===== src/rtl/sigma_delta_adc_multi.sv =====
// rtl/sigma_delta_adc_multi.sv - multi-channel 1-bit sigma-delta ADC with shared CIC comb and tagged output FIFO
//
// Purpose: NUM_CHANNELS first-order sigma-delta front ends. Each channel has its own
// CIC integrator chain. One comb section is time-shared across the channels, and
// samples are queued with their channel index.
// Optional feature macro: SD_ADC_CHANNEL_MASK_EN adds the channel_enable input.
// Ports:
//   clk, rst          clock, synchronous active-high reset
//   adc_lvds_pin[N]   comparator results (input above integrator voltage)
//   adc_fb_pin[N]     registered feedback to the external integrators
//   channel_enable[N] (SD_ADC_CHANNEL_MASK_EN only) per-channel FIFO write enable
//   out_data          decimated unsigned sample, full scale OVERSAMPLE_RATE**CIC_STAGES
//   out_channel       channel index of out_data
//   out_valid/ready   output handshake
//   overrun           one-cycle pulse per dropped sample
module sigma_delta_adc_multi #(
  parameter int NUM_CHANNELS    = 4,
  parameter int OVERSAMPLE_RATE = 256,
  parameter int CIC_STAGES      = 2,
  parameter int ADC_BITLEN      = 24,
  parameter int FIFO_DEPTH      = 8,
  localparam int CH_W = (NUM_CHANNELS > 1) ? $clog2(NUM_CHANNELS) : 1
) (
  input  logic                    clk,
  input  logic                    rst,
  input  logic [NUM_CHANNELS-1:0] adc_lvds_pin,
  output logic [NUM_CHANNELS-1:0] adc_fb_pin,
`ifdef SD_ADC_CHANNEL_MASK_EN
  input  logic [NUM_CHANNELS-1:0] channel_enable,
`endif
  output logic [ADC_BITLEN-1:0]   out_data,
  output logic [CH_W-1:0]         out_channel,
  output logic                    out_valid,
  input  logic                    out_ready,
  output logic                    overrun
);

  localparam int LOG_R  = $clog2(OVERSAMPLE_RATE);
  localparam int W      = CIC_STAGES * LOG_R + 1;
  localparam int AW     = $clog2(FIFO_DEPTH);
  localparam int WARM_W = $clog2(CIC_STAGES + 1);

  if (ADC_BITLEN < W) begin : g_bad_bitlen
    $error("ADC_BITLEN is narrower than the CIC word width");
  end
  if (NUM_CHANNELS < 1 || NUM_CHANNELS > OVERSAMPLE_RATE) begin : g_bad_channels
    $error("NUM_CHANNELS must be in 1..OVERSAMPLE_RATE");
  end

  typedef enum logic {S_IDLE, S_COMB} state_t;

  logic [LOG_R-1:0]        r_dec_cnt;
  logic [W-1:0]            r_integ [NUM_CHANNELS][CIC_STAGES];
  logic [W-1:0]            r_snap  [NUM_CHANNELS];
  logic [W-1:0]            r_dly   [NUM_CHANNELS][CIC_STAGES];
  state_t                  r_state;
  logic [CH_W-1:0]         r_idx;
  logic [WARM_W-1:0]       r_warm;
  logic [ADC_BITLEN+CH_W-1:0] r_mem [FIFO_DEPTH];
  logic [AW-1:0]           r_wr_ptr, r_rd_ptr;
  logic [AW:0]             r_count;

  logic                    w_snap, w_warm_done, w_wr_req, w_wr, w_rd, w_full;
  logic [NUM_CHANNELS-1:0] w_chan_en;
  logic [W-1:0]            w_stage [CIC_STAGES];
  logic [W-1:0]            w_acc;
  logic [ADC_BITLEN+CH_W-1:0] w_wdata, w_head;
  logic [AW:0]             w_count_nxt;
  logic [AW-1:0]           w_rd_ptr_nxt;

  assign w_snap      = &r_dec_cnt;
  assign w_warm_done = (r_warm == WARM_W'(CIC_STAGES));

  // Front end: feedback register doubles as the CIC input bit.
  always_ff @(posedge clk) begin
    if (rst) begin
      adc_fb_pin <= '0;
      r_dec_cnt  <= '0;
      for (int c = 0; c < NUM_CHANNELS; c++) begin
        r_snap[c] <= '0;
        for (int k = 0; k < CIC_STAGES; k++) r_integ[c][k] <= '0;
      end
    end else begin
      adc_fb_pin <= adc_lvds_pin;
      r_dec_cnt  <= r_dec_cnt + LOG_R'(1);
      for (int c = 0; c < NUM_CHANNELS; c++) begin
        // Modulo-2^W wrap is intended; the comb differences undo it.
        r_integ[c][0] <= r_integ[c][0] + W'(adc_fb_pin[c]);
        for (int k = 1; k < CIC_STAGES; k++)
          r_integ[c][k] <= r_integ[c][k] + r_integ[c][k-1];
        if (w_snap) r_snap[c] <= r_integ[c][CIC_STAGES-1];
      end
    end
  end

`ifdef SD_ADC_CHANNEL_MASK_EN
  logic [NUM_CHANNELS-1:0] r_chan_en;
  always_ff @(posedge clk) begin
    if (rst) r_chan_en <= '0;
    else if (w_snap) r_chan_en <= channel_enable;
  end
  assign w_chan_en = r_chan_en;
`else
  assign w_chan_en = '1;
`endif

  // All comb stages of the channel selected by r_idx, in one cycle.
  always_comb begin
    w_acc = r_snap[r_idx];
    for (int k = 0; k < CIC_STAGES; k++) begin
      w_stage[k] = w_acc;
      w_acc      = w_acc - r_dly[r_idx][k];
    end
  end

  always_ff @(posedge clk) begin
    if (rst) begin
      r_state <= S_IDLE;
      r_idx   <= '0;
      r_warm  <= '0;
      for (int c = 0; c < NUM_CHANNELS; c++)
        for (int k = 0; k < CIC_STAGES; k++) r_dly[c][k] <= '0;
    end else begin
      case (r_state)
        S_IDLE: begin
          if (w_snap) begin
            r_state <= S_COMB;
            r_idx   <= '0;
          end
        end
        S_COMB: begin
          for (int k = 0; k < CIC_STAGES; k++) r_dly[r_idx][k] <= w_stage[k];
          if (r_idx == CH_W'(NUM_CHANNELS - 1)) begin
            r_state <= S_IDLE;
            if (!w_warm_done) r_warm <= r_warm + WARM_W'(1);
          end else begin
            r_idx <= r_idx + CH_W'(1);
          end
        end
        default: r_state <= S_IDLE;
      endcase
    end
  end

  assign w_wr_req = (r_state == S_COMB) && w_warm_done && w_chan_en[r_idx];
  assign w_rd     = out_valid && out_ready;
  assign w_full   = (r_count == (AW+1)'(FIFO_DEPTH));
  // A read in the same cycle frees the slot, so a full FIFO still accepts.
  assign w_wr     = w_wr_req && (!w_full || w_rd);
  assign w_wdata  = {r_idx, ADC_BITLEN'(w_acc)};

  // Next head: the entry being written when it lands in the head slot.
  always_comb begin
    w_count_nxt  = r_count + (AW+1)'(w_wr) - (AW+1)'(w_rd);
    w_rd_ptr_nxt = r_rd_ptr + AW'(w_rd);
    if (w_wr && (w_rd_ptr_nxt == r_wr_ptr)) w_head = w_wdata;
    else                                     w_head = r_mem[w_rd_ptr_nxt];
  end

  always_ff @(posedge clk) begin
    if (w_wr) r_mem[r_wr_ptr] <= w_wdata;
  end

  always_ff @(posedge clk) begin
    if (rst) begin
      r_wr_ptr    <= '0;
      r_rd_ptr    <= '0;
      r_count     <= '0;
      out_valid   <= 1'b0;
      out_data    <= '0;
      out_channel <= '0;
      overrun     <= 1'b0;
    end else begin
      if (w_wr) r_wr_ptr <= r_wr_ptr + AW'(1);
      r_rd_ptr  <= w_rd_ptr_nxt;
      r_count   <= w_count_nxt;
      out_valid <= (w_count_nxt != '0);
      if (w_count_nxt != '0) {out_channel, out_data} <= w_head;
      overrun   <= w_wr_req && !w_wr;
    end
  end

endmodule


===== config.mk =====
export PLATFORM = asap7
export DESIGN_NAME = sigma_delta_adc_multi
export DESIGN_NICKNAME = d
export VERILOG_FILES = /design/src/rtl/sigma_delta_adc_multi.sv
export SDC_FILE = /design/constraint.sdc
export NUM_CORES = 1
export LEC_CHECK = 0
export CAP_MARGIN = 20
export CORE_UTILIZATION = 35
export CORNER = TC
export DETAILED_ROUTE_END_ITERATION = 6
export DONT_BUFFER_PORTS = 1
export PLACE_DENSITY_LB_ADDON = 0.05
export SLEW_MARGIN = 15
export SYNTH_ARGS = -nofsm -noshare
export SYNTH_HDL_FRONTEND = slang
export SYNTH_SLANG_ARGS = --single-unit

===== constraint.sdc =====
# times in ps, capacitances in fF
create_clock -name clk -period 1140 [get_ports clk]
set_input_delay 57 -clock clk [delete_from_list [all_inputs] [get_ports clk]]
set_output_delay 57 -clock clk [all_outputs]
set_load 2 [all_outputs]

# Word level (Yosys, flattened, before mapping)
# Memories as Yosys holds them, arrays and structs flattened. A register that Yosys moved wholly into a read port is not among the register bits.
# Cells that the tools add are included.
[totals]
regBits = 53
latchBits = 0
ram_bits = 492
mem_bits_ro = 0
inputBits = 7
output_inout_bits = 32
word_cells = 105
n_memories = 4
[mem_list]
columns = ["memory", "depth", "word_bits", "rd", "rd_clocked_by_memory_dff", "wr", "line", "text"]
rows = [
  ["r_mem", 8, 19, 1, 1, 1, "59", "logic [ADC_BITLEN+CH_W-1:0] r_mem [FIFO_DEPTH];"],
  ["r_dly", 4, 34, 1, 1, 4, "55", "logic [W-1:0] r_dly [NUM_CHANNELS][CIC_STAGES];"],
  ["r_integ", 4, 34, 4, 0, 4, "53", "logic [W-1:0] r_integ [NUM_CHANNELS][CIC_STAGES];"],
  ["r_snap", 4, 17, 1, 1, 4, "54", "logic [W-1:0] r_snap [NUM_CHANNELS];"],
]
[classes]
addsub = 17
mul = 0
div = 0
n_lt_le_gt_ge = 1
n_eq_ne = 6
n_shift = 0
muxes = 38
bitwise = 14
reduce_logical = 14
[ops]
columns = ["operator", "count"]
rows = [
  ["$mux 17", 12],
  ["$add 17x1->17", 4],
  ["$add 17x17->17", 4],
  ["$mux 34", 1],
  ["$reduce_or 34->1", 1],
  ["$sub 17x17->17", 2],
  ["$mux 26", 1],
  ["$mux 1", 14],
  ["$mux 2", 7],
  ["$or 1x1->1", 12],
  ["$add 8x1->8 const B", 1],
  ["$reduce_and 8->1", 1],
  ["$logic_and 1x1->1", 6],
  ["$add 2x1->2 const B", 2],
  ["$add 4x1->4", 1],
  ["$eq 2x2->1 const B", 2],
  ["$eq 4x4->1 const B", 1],
  ["$ne 2x2->1 const B", 2],
  ["$pmux 2 s2", 1],
  ["$reduce_bool 4->1", 1],
  ["$sub 4x1->4", 1],
  ["$add 3x1->3", 1],
  ["$add 3x1->3 const B", 1],
  ["$eq 3x3->1", 1],
  ["other kinds (8)", 10],
]

# Longest topological paths before layout
# Gate-level depths: netlist (run 1).
[depth]
ltp_word = 7
ltp_mapped = 31
ltp_nobuf = 24

# Worst setup path after synthesis (run 1)
# No wires, ideal clock.
[synth_timing]
path_type = "reg-to-reg"
start = "register with a tool-made name"
end = "memory r_mem[2][16] (netlist name)"
setup_time_ps = 19.3
arrival_ps = 942.5
required_ps = 1120.7
setup_slack_ps = 178.2
stages_incl_launch_ff = 31
path_buffers = 9
synth_period_minus_slack_ps = 961.8
path_cell_list = "DFFHQNx1 -> BUFx12f -> BUFx3 -> BUFx2 -> BUFx2 -> BUFx2 -> BUFx2 -> BUFx2 -> BUFx2 -> BUFx2 -> NAND2x1 -> OA211x2 -> AO21x1 -> FAx1 -> INVx1 -> FAx1 -> INVx1 -> OR5x1 -> OA211x2 -> AND4x1 -> MAJx2 -> INVx1 -> FAx1 -> MAJx2 -> MAJx2 -> AO21x1 -> MAJx2 -> AO21x1 -> OA22x2 -> XNOR2x1 -> OA21x2"
[synth_rtl]
columns = ["element", "line"]
rows = [
  ["end: declaration", "59"],
]

==> results of run 1 <==
-- placed cells by master, fill, tap and decap left out, types with 6 or more instances in the layout --
cell      Yosys  layout
NAND2x1     363     363
NOR2x1       95      95
AO221x1       6       6
AND3x1       90      90
OA21x2      220     220
AOI211x1     16      16
INVx1       199     198
OR4x1        16      16
DFFHQNx1    542     540
BUFx10        0       8
BUFx16f       0      32
OR2x2        91      91
TIELOx1       1       7
FAx1         13      13
AND2x2      209     209
BUFx2       220      23
XOR2x2       92      92
BUFx4f        2       6
OR5x1         9       9
MAJx2        91      91
OR3x1       142     142
OAI21x1     108     108
XNOR2x2      93      93
AO21x1      190     190
AO211x2      25      25
AND4x1       11      11
AOI21x1      23      23
OA211x2     241     241
BUFx3         8      25
XNOR2x1       6       6
-- final timing paths --
check                        from       endpoint  slack (ps)  cells after the start
setup / recovery             flop   r_mem[4][16]         224                     25
setup reg to reg             flop   r_mem[4][16]         224                     25
hold reg to reg       r_dly[3][5]    r_dly[3][5]          53                      1
hold / removal    adc_lvds_pin[2]  adc_fb_pin[2]          11                      4
-- metal layers --
layer | part of all wire, % | wire length [µm]
M7 | 0 | 0
M2 | 43 | 4010
M4 | 4.2 | 392
M5 | 1.3 | 123
M6 | 0 | 0
M3 | 51 | 4780
-- flip-flops by register name (all words and copies together), names as in the netlist, 4 cells and up, named ones only --
signal / count
r_snap: 68
r_mem: 152
r_count: 4
r_integ: 136
out_data: 17
r_dly: 136
r_dec_cnt: 8
adc_fb_pin: 4
-- logic make-up (layout without fill, tap and decap cells) --
logic type	count (synthesis)	after routing	share of synthesized area, %
AOI/OAI and AO/OA	851	851	22.9
xor gates and xnor gates	191	191	7.33
adders and majority gates	104	104	3.48
buffers and inverters	443	312	6.65
DFF	542	542	37.7
other	1	7	0.0104
and+or+nand+nor	1037	1037	22.0
-- worst max-delay path: stages (launching register included) --
cell	delay, ps
DFFHQNx3	89
BUFx6f	49
AND2x2	38
AO211x2	26
AO211x2	28
INVx2	12
FAx1	61
INVx1	38
FAx1	30
INVx1	18
FAx1	37
INVx1	28
OR5x1	43
OA211x2	39
AND4x1	23
MAJx2	33
INVx1	15
FAx1	24
MAJx2	35
MAJx2	30
AO21x1	28
MAJx2	33
AO21x1	29
OA22x2	30
XNOR2x1	33
OA21x2	33
-- stage by stage --
stage               power (µW)  setup slack [ps]  hold slack [ps]  util, %  instances
floorplan                  842               178             50.9        -       3175
global placement           868               237             53.0     34.8       3280
detailed placement         868               231             52.7     34.8       3280
CTS                       1340               225           0.0818     36.2       3359
global route              1360               193            0.598     36.3       3362
finish                    1320               224             10.8     36.3       3362
-- power groups by stage --
stage	Sequential [µW]	Clock, µW	Combinational (µW)
6_report	600	475	250
5_1_grt	599	502	264
4_1_cts	601	484	252
3_5_place_dp	619	0	250
3_3_place_gp	619	0	249
2_1_floorplan	617	0	225
-- final cells by class --
type                            instances  area (µm²)
Tie cell                                7       0.306
Multi-Input combinational cell       2183         233
Sequential cell                       542         158
Clock inverter                          5       0.744
Clock buffer                           57        14.3
Inverter                              203        9.01
Fill cell                            5496         755
Timing Repair Buffer                   47        4.97
Tap cell                              318        9.27
-- repair_timing --
action / 4_1_cts / 5_1_grt
hold buffers: 17 / 0
setup buffers: 0 / 0
hold endpoints to repair: 32 / 0
setup endpoints to repair: 0 / 0
==> flow_metrics.py, run 1 <==
metrics = {
    "run_status": {
        "status": "finished clean",
    },
    "drt": {
        "route.detailed.drc": 0,
        "viasPerCell": 7.81,
        "wl_per_cell_um": 2.77,
        "drtIter0Drc": 531,
        "finalWirelength_um": 9310,
        "vias": 26200,
        "ant_nets": 0,
        "drt_pass1_iterations": 4,
    },
    "setup_path": {
        "crit_path_end_kind": "flop",
        "worstPathRequired_ps": 1219,
        "arrival_ps": 995,
        "startpoint_type": "flop",
        "critical_path_class": "flop to flop",
        "crit_fanout": 51,
    },
    "logic_synthesis": {
        "synth.distinct_cells": 47,
        "netlist_area_um2": 419,
        "yosysTopAreaCell": "DFFHQNx1",
        "yosysMostFrequentCell": "DFFHQNx1",
        "synthFlopType": "DFFHQNx1",
        "synth_top_area_share_pct": 37.7,
        "yosysWarnings": 1,
        "ys_ff_latch": 542,
        "syn_area_per_cell_um2": 0.132,
        "yosysSeqAreaShare_pct": 37.7,
        "syn_inst": 3169,
        "synth_area_leaders": "DFFHQNx1 (38%), NAND2x1 (7.6%), OA211x2 (6.7%)",
        "async_flop_share_pct": 0,
        "synth_common_cells": "DFFHQNx1 (542), NAND2x1 (363), OA211x2 (241)",
    },
    "global_routing": {
        "grt_pass1_vias": 23800,
        "grt-ovfl-total": 0,
        "grt_pass1_wl_um": 13800,
        "use_m2_pct": 19.1,
        "use_m3_pct": 17.8,
        "m4_usage_pct": 1.13,
        "grt.busiest_layer": "M2",
        "grt_use_total_pct": 8.15,
        "grt_start_max_net_pins": 194,
    },
    "clocking": {
        "clock_path_buffers": 3,
        "cts_resized": 0,
        "path_clk_slew_ps": 16,
        "cts.sinks": 542,
        "clock_latency_ps": 99,
        "htreeDepth": 2,
        "cts_buffers": 35,
        "cts_tree": "done",
        "cts_root_buffer": "BUFx8",
    },
    "flow_run": {
        "cap_violations": 0,
    },
    "timing": {
        "slew_viol_final": 0,
        "worst-slew-pin-transition_ps": 268,
        "fin_crit_sh_pct": 80.4,
        "max_freq_ghz": 1.09,
        "fin_worst_skew_ps": 11.0,
        "relSlewSlack_pct": 16.1,
        "setup_viol": 0,
        "setup_tns_ps": 0,
        "rsz0062_at_grt": "false",
        "period_minus_slack_ps": 916,
        "hold_viol_final": 0,
    },
    "cells_and_area": {
        "antenna-diode-count": 0,
        "finalInstanceArea_um2": 430,
        "fin_nets": 3039,
        "drive_gt1_share_pct": 39.2,
        "area_growth_pct": 2.55,
    },
    "power_and_ir_drop": {
        "seqPwrFrac_pct": 45.3,
        "p_comb_share_pct": 18.9,
        "p_int_uw": 978,
        "vdd_drop_max_mv": 1.21,
        "swShare_pct": 26.2,
        "power_density_mw_per_mm2": 3080,
        "power_leakage_uw": 0.461,
        "power_frac_clock_pct": 35.9,
        "p_sw_uw": 347,
    },
    "place": {
        "place_congestion": 0.554,
        "place_area_um2": 413,
        "dp_hpwl_um": 5960,
        "io_buffers": 0,
    },
    "min_path": {
        "hp-class": "input pin to flop",
    },
    "floorplanning": {
        "start_util_pct": 35.4,
        "num_rows": 127,
        "core_area_mm2": 0.00119,
        "die_h_um": 36.6,
        "dieArea_mm2": 0.00134,
        "ios": 39,
        "die_x_um": 36.6,
    },
}
(Power assumes the default switching activity.)
==> run 2: changes to the inputs <==
ABC_AREA = 1   (was default)
clock period = 800 ps   (was 1140 ps; I/O delays follow)
==> run 2 against run 1 <==
Against the previous run:
- clock power up 51%
- sequential power up 42%
- clock skew down 0.24 ps
- largest cell class unchanged
- highest routed layer unchanged
==> flow_metrics.py, run 2 <==
metrics = {
    "setup_path": {
        "crit_fanout": 40,
        "path_buf_inv": 4,
        "r2r_cells": 20,
        "worstPathRequired_ps": 880,
        "slowest_delay_ps": 82,
        "crit_cells": 20,
        "path_cells": "BUFx6f, BUFx3, OAI21x1, NOR2x1, NOR2x1, XNOR2x2, XNOR2x2, FAx1, INVx1, MAJx2, OAI21x1, FAx1, INVx1, OAI21x1, AOI21x1, NAND3x1, AOI21x1, XNOR2x2, OR2x2, AOI21x1",
        "cp_top_family": "buffers and inverters",
        "arrival_ps": 815,
        "crit_path_end_kind": "flop",
        "slowest_stage": "DFFHQNx3",
        "rr_endpoint": "out_data[12]",
        "crit_end": "out_data[12]",
        "critical_path_class": "flop to flop",
        "startpoint_type": "flop",
        "r2r_setup_slack_ps": 65,
    },
    "timing": {
        "slew_viol_final": 0,
        "relSlewSlack_pct": 30.4,
        "rsz0062_at_grt": "false",
        "fin_worst_skew_ps": 10.8,
        "max_freq_ghz": 1.36,
        "period_minus_slack_ps": 735,
        "setup_tns_ps": 0,
        "worst-slew-pin-transition_ps": 223,
        "fin_crit_sh_pct": 91.8,
        "hold_viol_final": 0,
        "setup_viol": 0,
    },
    "floorplanning": {
        "num_rows": 126,
        "die_h_um": 36.3,
        "ios": 39,
        "die_x_um": 36.3,
        "dieArea_mm2": 0.00132,
        "start_util_pct": 35.4,
        "core_area_mm2": 0.00116,
    },
    "cells_and_area": {
        "largest_reg_flops": 152,
        "final_cells": 3547,
        "final_common_cell": "DFFHQNx1",
        "drive_gt1_share_pct": 17.1,
        "fin_nets": 3225,
        "regMostFlops": "r_mem",
        "largestRegisters": "r_mem x152, r_dly x136, r_integ x136",
        "antenna-diode-count": 0,
        "area_growth_pct": 3.84,
        "mostFrequentLayoutCells": "DFFHQNx1 (540), NOR2x1 (467), INVx1 (445), AO21x1 (388), NAND2x1 (171)",
    },
    "logic_synthesis": {
        "yosysTopAreaCell": "DFFHQNx1",
        "yosysWarnings": 1,
        "syn_area_per_cell_um2": 0.126,
        "synth_common_cells": "DFFHQNx1 (542), NOR2x1 (467), INVx1 (447)",
        "yosysSeqAreaShare_pct": 38.4,
        "synthFlopType": "DFFHQNx1",
        "synth.distinct_cells": 44,
        "netlist_area_um2": 412,
        "async_flop_share_pct": 0,
        "ys_ff_latch": 542,
        "syn_inst": 3273,
        "synth_top_area_share_pct": 38.4,
        "synth_area_leaders": "DFFHQNx1 (38%), NOR2x1 (9.9%), AO21x1 (8.2%)",
        "yosysMostFrequentCell": "DFFHQNx1",
    },
    "drt": {
        "wl_per_cell_um": 2.68,
        "viasPerCell": 7.44,
        "ant_nets": 0,
        "drt_pass1_iterations": 4,
        "vias": 26400,
        "finalWirelength_um": 9510,
        "drtIter0Drc": 425,
        "route.detailed.drc": 0,
    },
    "place": {
        "place_congestion": 0.566,
        "place_inst": 3463,
        "dp_hpwl_um": 6410,
        "io_buffers": 0,
    },
    "run_status": {
        "status": "finished clean",
    },
    "flow_run": {
        "cap_violations": 0,
    },
    "clocking": {
        "cts_tree": "done",
        "path_clk_slew_ps": 16,
        "clock_path_buffers": 3,
        "htreeDepth": 2,
        "cts_buffers": 35,
        "cts.sinks": 542,
        "cts_root_buffer": "BUFx8",
        "clock_latency_ps": 101,
    },
    "power_and_ir_drop": {
        "power_leakage_uw": 0.424,
        "power_density_mw_per_mm2": 4170,
        "vdd_drop_max_mv": 2.01,
    },
    "global_routing": {
        "grt-ovfl-total": 0,
        "grt_pass1_wl_um": 14200,
        "grt_pass1_vias": 24500,
        "grt_use_total_pct": 8.61,
        "grt_start_max_net_pins": 85,
    },
    "min_path": {
        "hold_depth": 2,
        "hp-class": "input pin to flop",
    },
}
-- run 2: cell types whose count changed after synthesis, moves of 89 or more --
cell / previous run / this run
NOR2x1: 95 / 467
INVx1: 199 / 447
OA211x2: 241 / 11
AO21x1: 190 / 388
NAND2x1: 363 / 171
OR3x1: 142 / 22
OAI22x1: 3 / 112
AOI21x1: 23 / 131
OA21x2: 220 / 118
AO22x1: 2 / 100
BUFx2: 220 / 131
-- run 2: what timing repair did --
| action | 4_1_cts | 5_1_grt |
|---|---|---|
| hold endpoints to repair | 94 | 0 |
| hold buffers | 21 | 0 |
| setup buffers | 0 | 0 |
-- run 2: layer usage --
metal / GRT usage (%) / vias up / routed length (µm)
M5: 1.29 / 0 / 153
M4: 1.17 / 94 / 439
M6: 0 / 0 / 0
M7: 0 / - / 0
M1: - / 10600 / -
M3: 17.8 / 841 / 4670
M2: 21.4 / 14900 / 4250
-- run 2: cells by family (layout without fill, tap and decap cells) --
logic type	count (synthesis)	in the layout	synth area share, %
other cells	1	7	0.0106
flops	542	542	38.4
compound gates	1022	1022	27.3
fa+ha+maj	17	17	0.772
buf+inv	625	577	8.59
simple gates	978	978	21.6
xor+xnor	88	88	3.43
-- run 2: area by class of cell --
type / instances / area [µm²]
clock buffer: 55 / 15.0
clock inverter: 8 / 1.11
fill: 5523 / 737
inverter: 454 / 20.2
multi-input combinational: 2105 / 218
sequential: 542 / 158
tap: 316 / 9.21
tie: 7 / 0.306
timing repair buffer: 60 / 5.34
-- run 2: report_power, final --
group          total, µW  internal, µW  switching (µW)  leakage, µW
registers            852           838            14.0        0.118
clock network        715           403             312       0.0246
logic                216          74.1             141        0.281
total               1780          1320             467        0.424
-- run 2: worst min path at each step --
stage                          from             to
floorplan           adc_lvds_pin[0]  adc_fb_pin[0]
global placement    adc_lvds_pin[3]  adc_fb_pin[3]
detailed placement  adc_lvds_pin[1]  adc_fb_pin[1]
CTS                             rst   r_dly[1][33]
global route        adc_lvds_pin[2]  adc_fb_pin[2]
finish                          rst   r_dly[3][33]
-- run 2: worst register-to-register path, stage delays in order, from the launching register on --
cell      delay [ps]
DFFHQNx3          82
BUFx6f            47
BUFx3             65
OAI21x1           58
NOR2x1            18
NOR2x1            23
XNOR2x2           44
XNOR2x2           40
FAx1              31
INVx1             21
MAJx2             37
OAI21x1           23
FAx1              30
INVx1             20
OAI21x1           14
AOI21x1           20
NAND3x1           17
AOI21x1           25
XNOR2x2           58
OR2x2             34
AOI21x1           12
-- run 2: through the flow --
step	hold slack (ps)	total power (µW)	utilization, %	instance area (µm²)	worst slack, ps
CTS	1.16	1800	36.7	428	56.7
global placement	47.2	1090	35.2	410	58.9
detailed placement	47.2	1090	35.2	410	60.1
global route	3.38	1830	36.7	428	22.0
finish	9.69	1780	36.7	428	65.2
floorplan	47.0	1060	-	412	111
==> run 3: changes to the inputs <==
CTS_BUF_LIST = BUFx4_ASAP7_75t_R   (was default)
TNS_END_PERCENT = 50   (was default)
==> run 3 against run 2 <==
Against the previous run:
- hold slack better by 9.6 ps
- cell count up 3.9%
- sequential share of layout area down 0.25 points
- critical path type unchanged
- count of clock-buffer cells in the layout up 109
- combinational power about the same
- core utilization up 0.25 points
- worst setup slack worse by 1.5 ps
- power down 1.6%
- critical path depth unchanged
- die area unchanged
- highest routed layer unchanged
==> flow_metrics.py, run 3 (synthesis results as in run 2) <==
metrics = {
    "setup_path": {
        "r2r_cells": 20,
        "rr_endpoint": "out_data[12]",
        "arrival_ps": 834,
        "startpoint_type": "flop",
        "crit_fanout": 40,
        "crit_path_end_kind": "flop",
        "worstPathRequired_ps": 898,
        "critical_path_class": "flop to flop",
        "r2r_setup_slack_ps": 64,
    },
    "global_routing": {
        "grt_use_total_pct": 8.74,
        "grt_pass1_vias": 25300,
        "grt_start_max_net_pins": 86,
        "grt-ovfl-total": 0,
        "grt_pass1_wl_um": 14400,
    },
    "clocking": {
        "cts.sinks": 542,
        "clock_path_buffers": 3,
        "cts_root_buffer": "BUFx4",
        "htreeDepth": 3,
        "cts_tree": "done",
        "cts_buffers": 102,
        "path_clk_slew_ps": 18,
        "clock_latency_ps": 116,
    },
    "timing": {
        "relSlewSlack_pct": 27.9,
        "worst-slew-pin-transition_ps": 231,
        "fin_worst_skew_ps": 10.9,
        "rsz0062_at_grt": "false",
        "hold_viol_final": 0,
        "slew_viol_final": 0,
        "hold_slack_ps": 19.3,
        "period_minus_slack_ps": 736,
        "max_freq_ghz": 1.36,
        "setup_tns_ps": 0,
        "fin_crit_sh_pct": 92.0,
        "setup_viol": 0,
    },
    "floorplanning": {
        "die_x_um": 36.3,
        "die_h_um": 36.3,
        "core_area_mm2": 0.00116,
        "num_rows": 126,
        "start_util_pct": 35.4,
        "ios": 39,
        "dieArea_mm2": 0.00132,
    },
    "power_and_ir_drop": {
        "power_leakage_uw": 0.421,
        "vdd_drop_max_mv": 1.69,
        "power_density_mw_per_mm2": 4070,
    },
    "min_path": {
        "hp-class": "input pin to flop",
        "min_from": "out_ready",
        "hold_depth": 6,
        "min_to": "overrun",
    },
    "cells_and_area": {
        "area_growth_pct": 4.55,
        "drive_gt1_share_pct": 20.4,
        "largestRegisters": "r_mem x152, r_dly x136, r_integ x136",
        "antenna-diode-count": 0,
        "largest_reg_flops": 152,
        "fin_nets": 3301,
        "mostFrequentLayoutCells": "DFFHQNx1 (540), NOR2x1 (467), INVx1 (445), AO21x1 (388), NAND2x1 (171)",
        "regMostFlops": "r_mem",
        "final_common_cell": "DFFHQNx1",
    },
    "drt": {
        "drtIter0Drc": 484,
        "finalWirelength_um": 9630,
        "vias": 27000,
        "viasPerCell": 7.34,
        "drt_pass1_iterations": 4,
        "ant_nets": 0,
        "route.detailed.drc": 0,
        "wl_per_cell_um": 2.61,
    },
    "place": {
        "place_congestion": 0.566,
        "io_buffers": 0,
        "dp_hpwl_um": 6410,
    },
    "flow_run": {
        "cap_violations": 0,
    },
    "run_status": {
        "status": "finished clean",
    },
}
## run 3: changes by cell type in the layout (fill, tap and decap cells not counted), moves of 4 or more
cell / previous run / this run
BUFx24: 4 / 0
BUFx10: 10 / 0
BUFx2: 24 / 29
BUFx4: 0 / 164
BUFx8: 6 / 1
INVx3: 7 / 2
BUFx16f: 31 / 0
INVx2: 5 / 30
## run 3: timing repair
item,4_1_cts,5_1_grt
endpoints found under the setup margin,0,0
hold buffers,30,0
hold endpoints to repair,128,0
setup buffers,0,0
## run 3: worst max path at each step
| stage | endpoint | slack (ps) | cells past startpoint |
|---|---|---|---|
| 2_1_floorplan | out_data[12] | 111 | 24 |
| 3_3_place_gp | out_data[12] | 59 | 22 |
| 3_5_place_dp | out_data[12] | 60 | 22 |
| 4_1_cts | out_data[12] | 57 | 22 |
| 5_1_grt | out_data[12] | 22 | 22 |
| 6_report | out_data[12] | 64 | 20 |
## run 3: final cells by class
cell class / count / area [µm²]
clock buffers: 164 / 16.7
well taps: 316 / 9.21
clock inverters: 27 / 1.68
flip-flops and latches: 542 / 158
inverters: 454 / 20.2
fillers: 5677 / 734
tie cells: 7 / 0.306
repair buffers: 69 / 5.99
multi-input cells: 2105 / 218
## run 3: layer usage
layer  vias up  track usage (%)  wire, µm
M1       10800                -         -
M2       15200             21.1      4210
M3         913             17.9      4700
M4         170             1.68       529
M5           0             1.69       188
M6           0                0         0
M7           -                0         0
## run 3: critical path, cell delays in order, from the launching register on
cell	delay, ps
DFFHQNx3	83
BUFx6f	48
BUFx3	55
OAI21x1	37
NOR2x1	18
NOR2x1	23
XNOR2x2	43
XNOR2x2	40
FAx1	28
INVx1	21
MAJx2	36
OAI21x1	22
FAx1	30
INVx1	20
OAI21x1	14
AOI21x1	20
NAND3x1	16
AOI21x1	25
XNOR2x2	58
OR2x2	33
AOI21x1	12
## run 3: through the flow
stage | setup slack (ps) | utilization, % | area (µm²) | std cells | total power, µW
after global routing | 21.8 | 37.0 | 431 | 3684 | 1810
after detailed placement | 60.1 | 35.2 | 410 | 3463 | 1090
after floorplan | 111 | - | 412 | 3279 | 1060
after CTS | 57.5 | 37.0 | 431 | 3684 | 1770
final | 63.7 | 37.0 | 431 | 3684 | 1750
after global placement | 58.9 | 35.2 | 410 | 3463 | 1090
## run 3: report_power, final
part	switching (µW)	internal (µW)
registers	14.0	836
clock network	319	369
logic	141	74.6
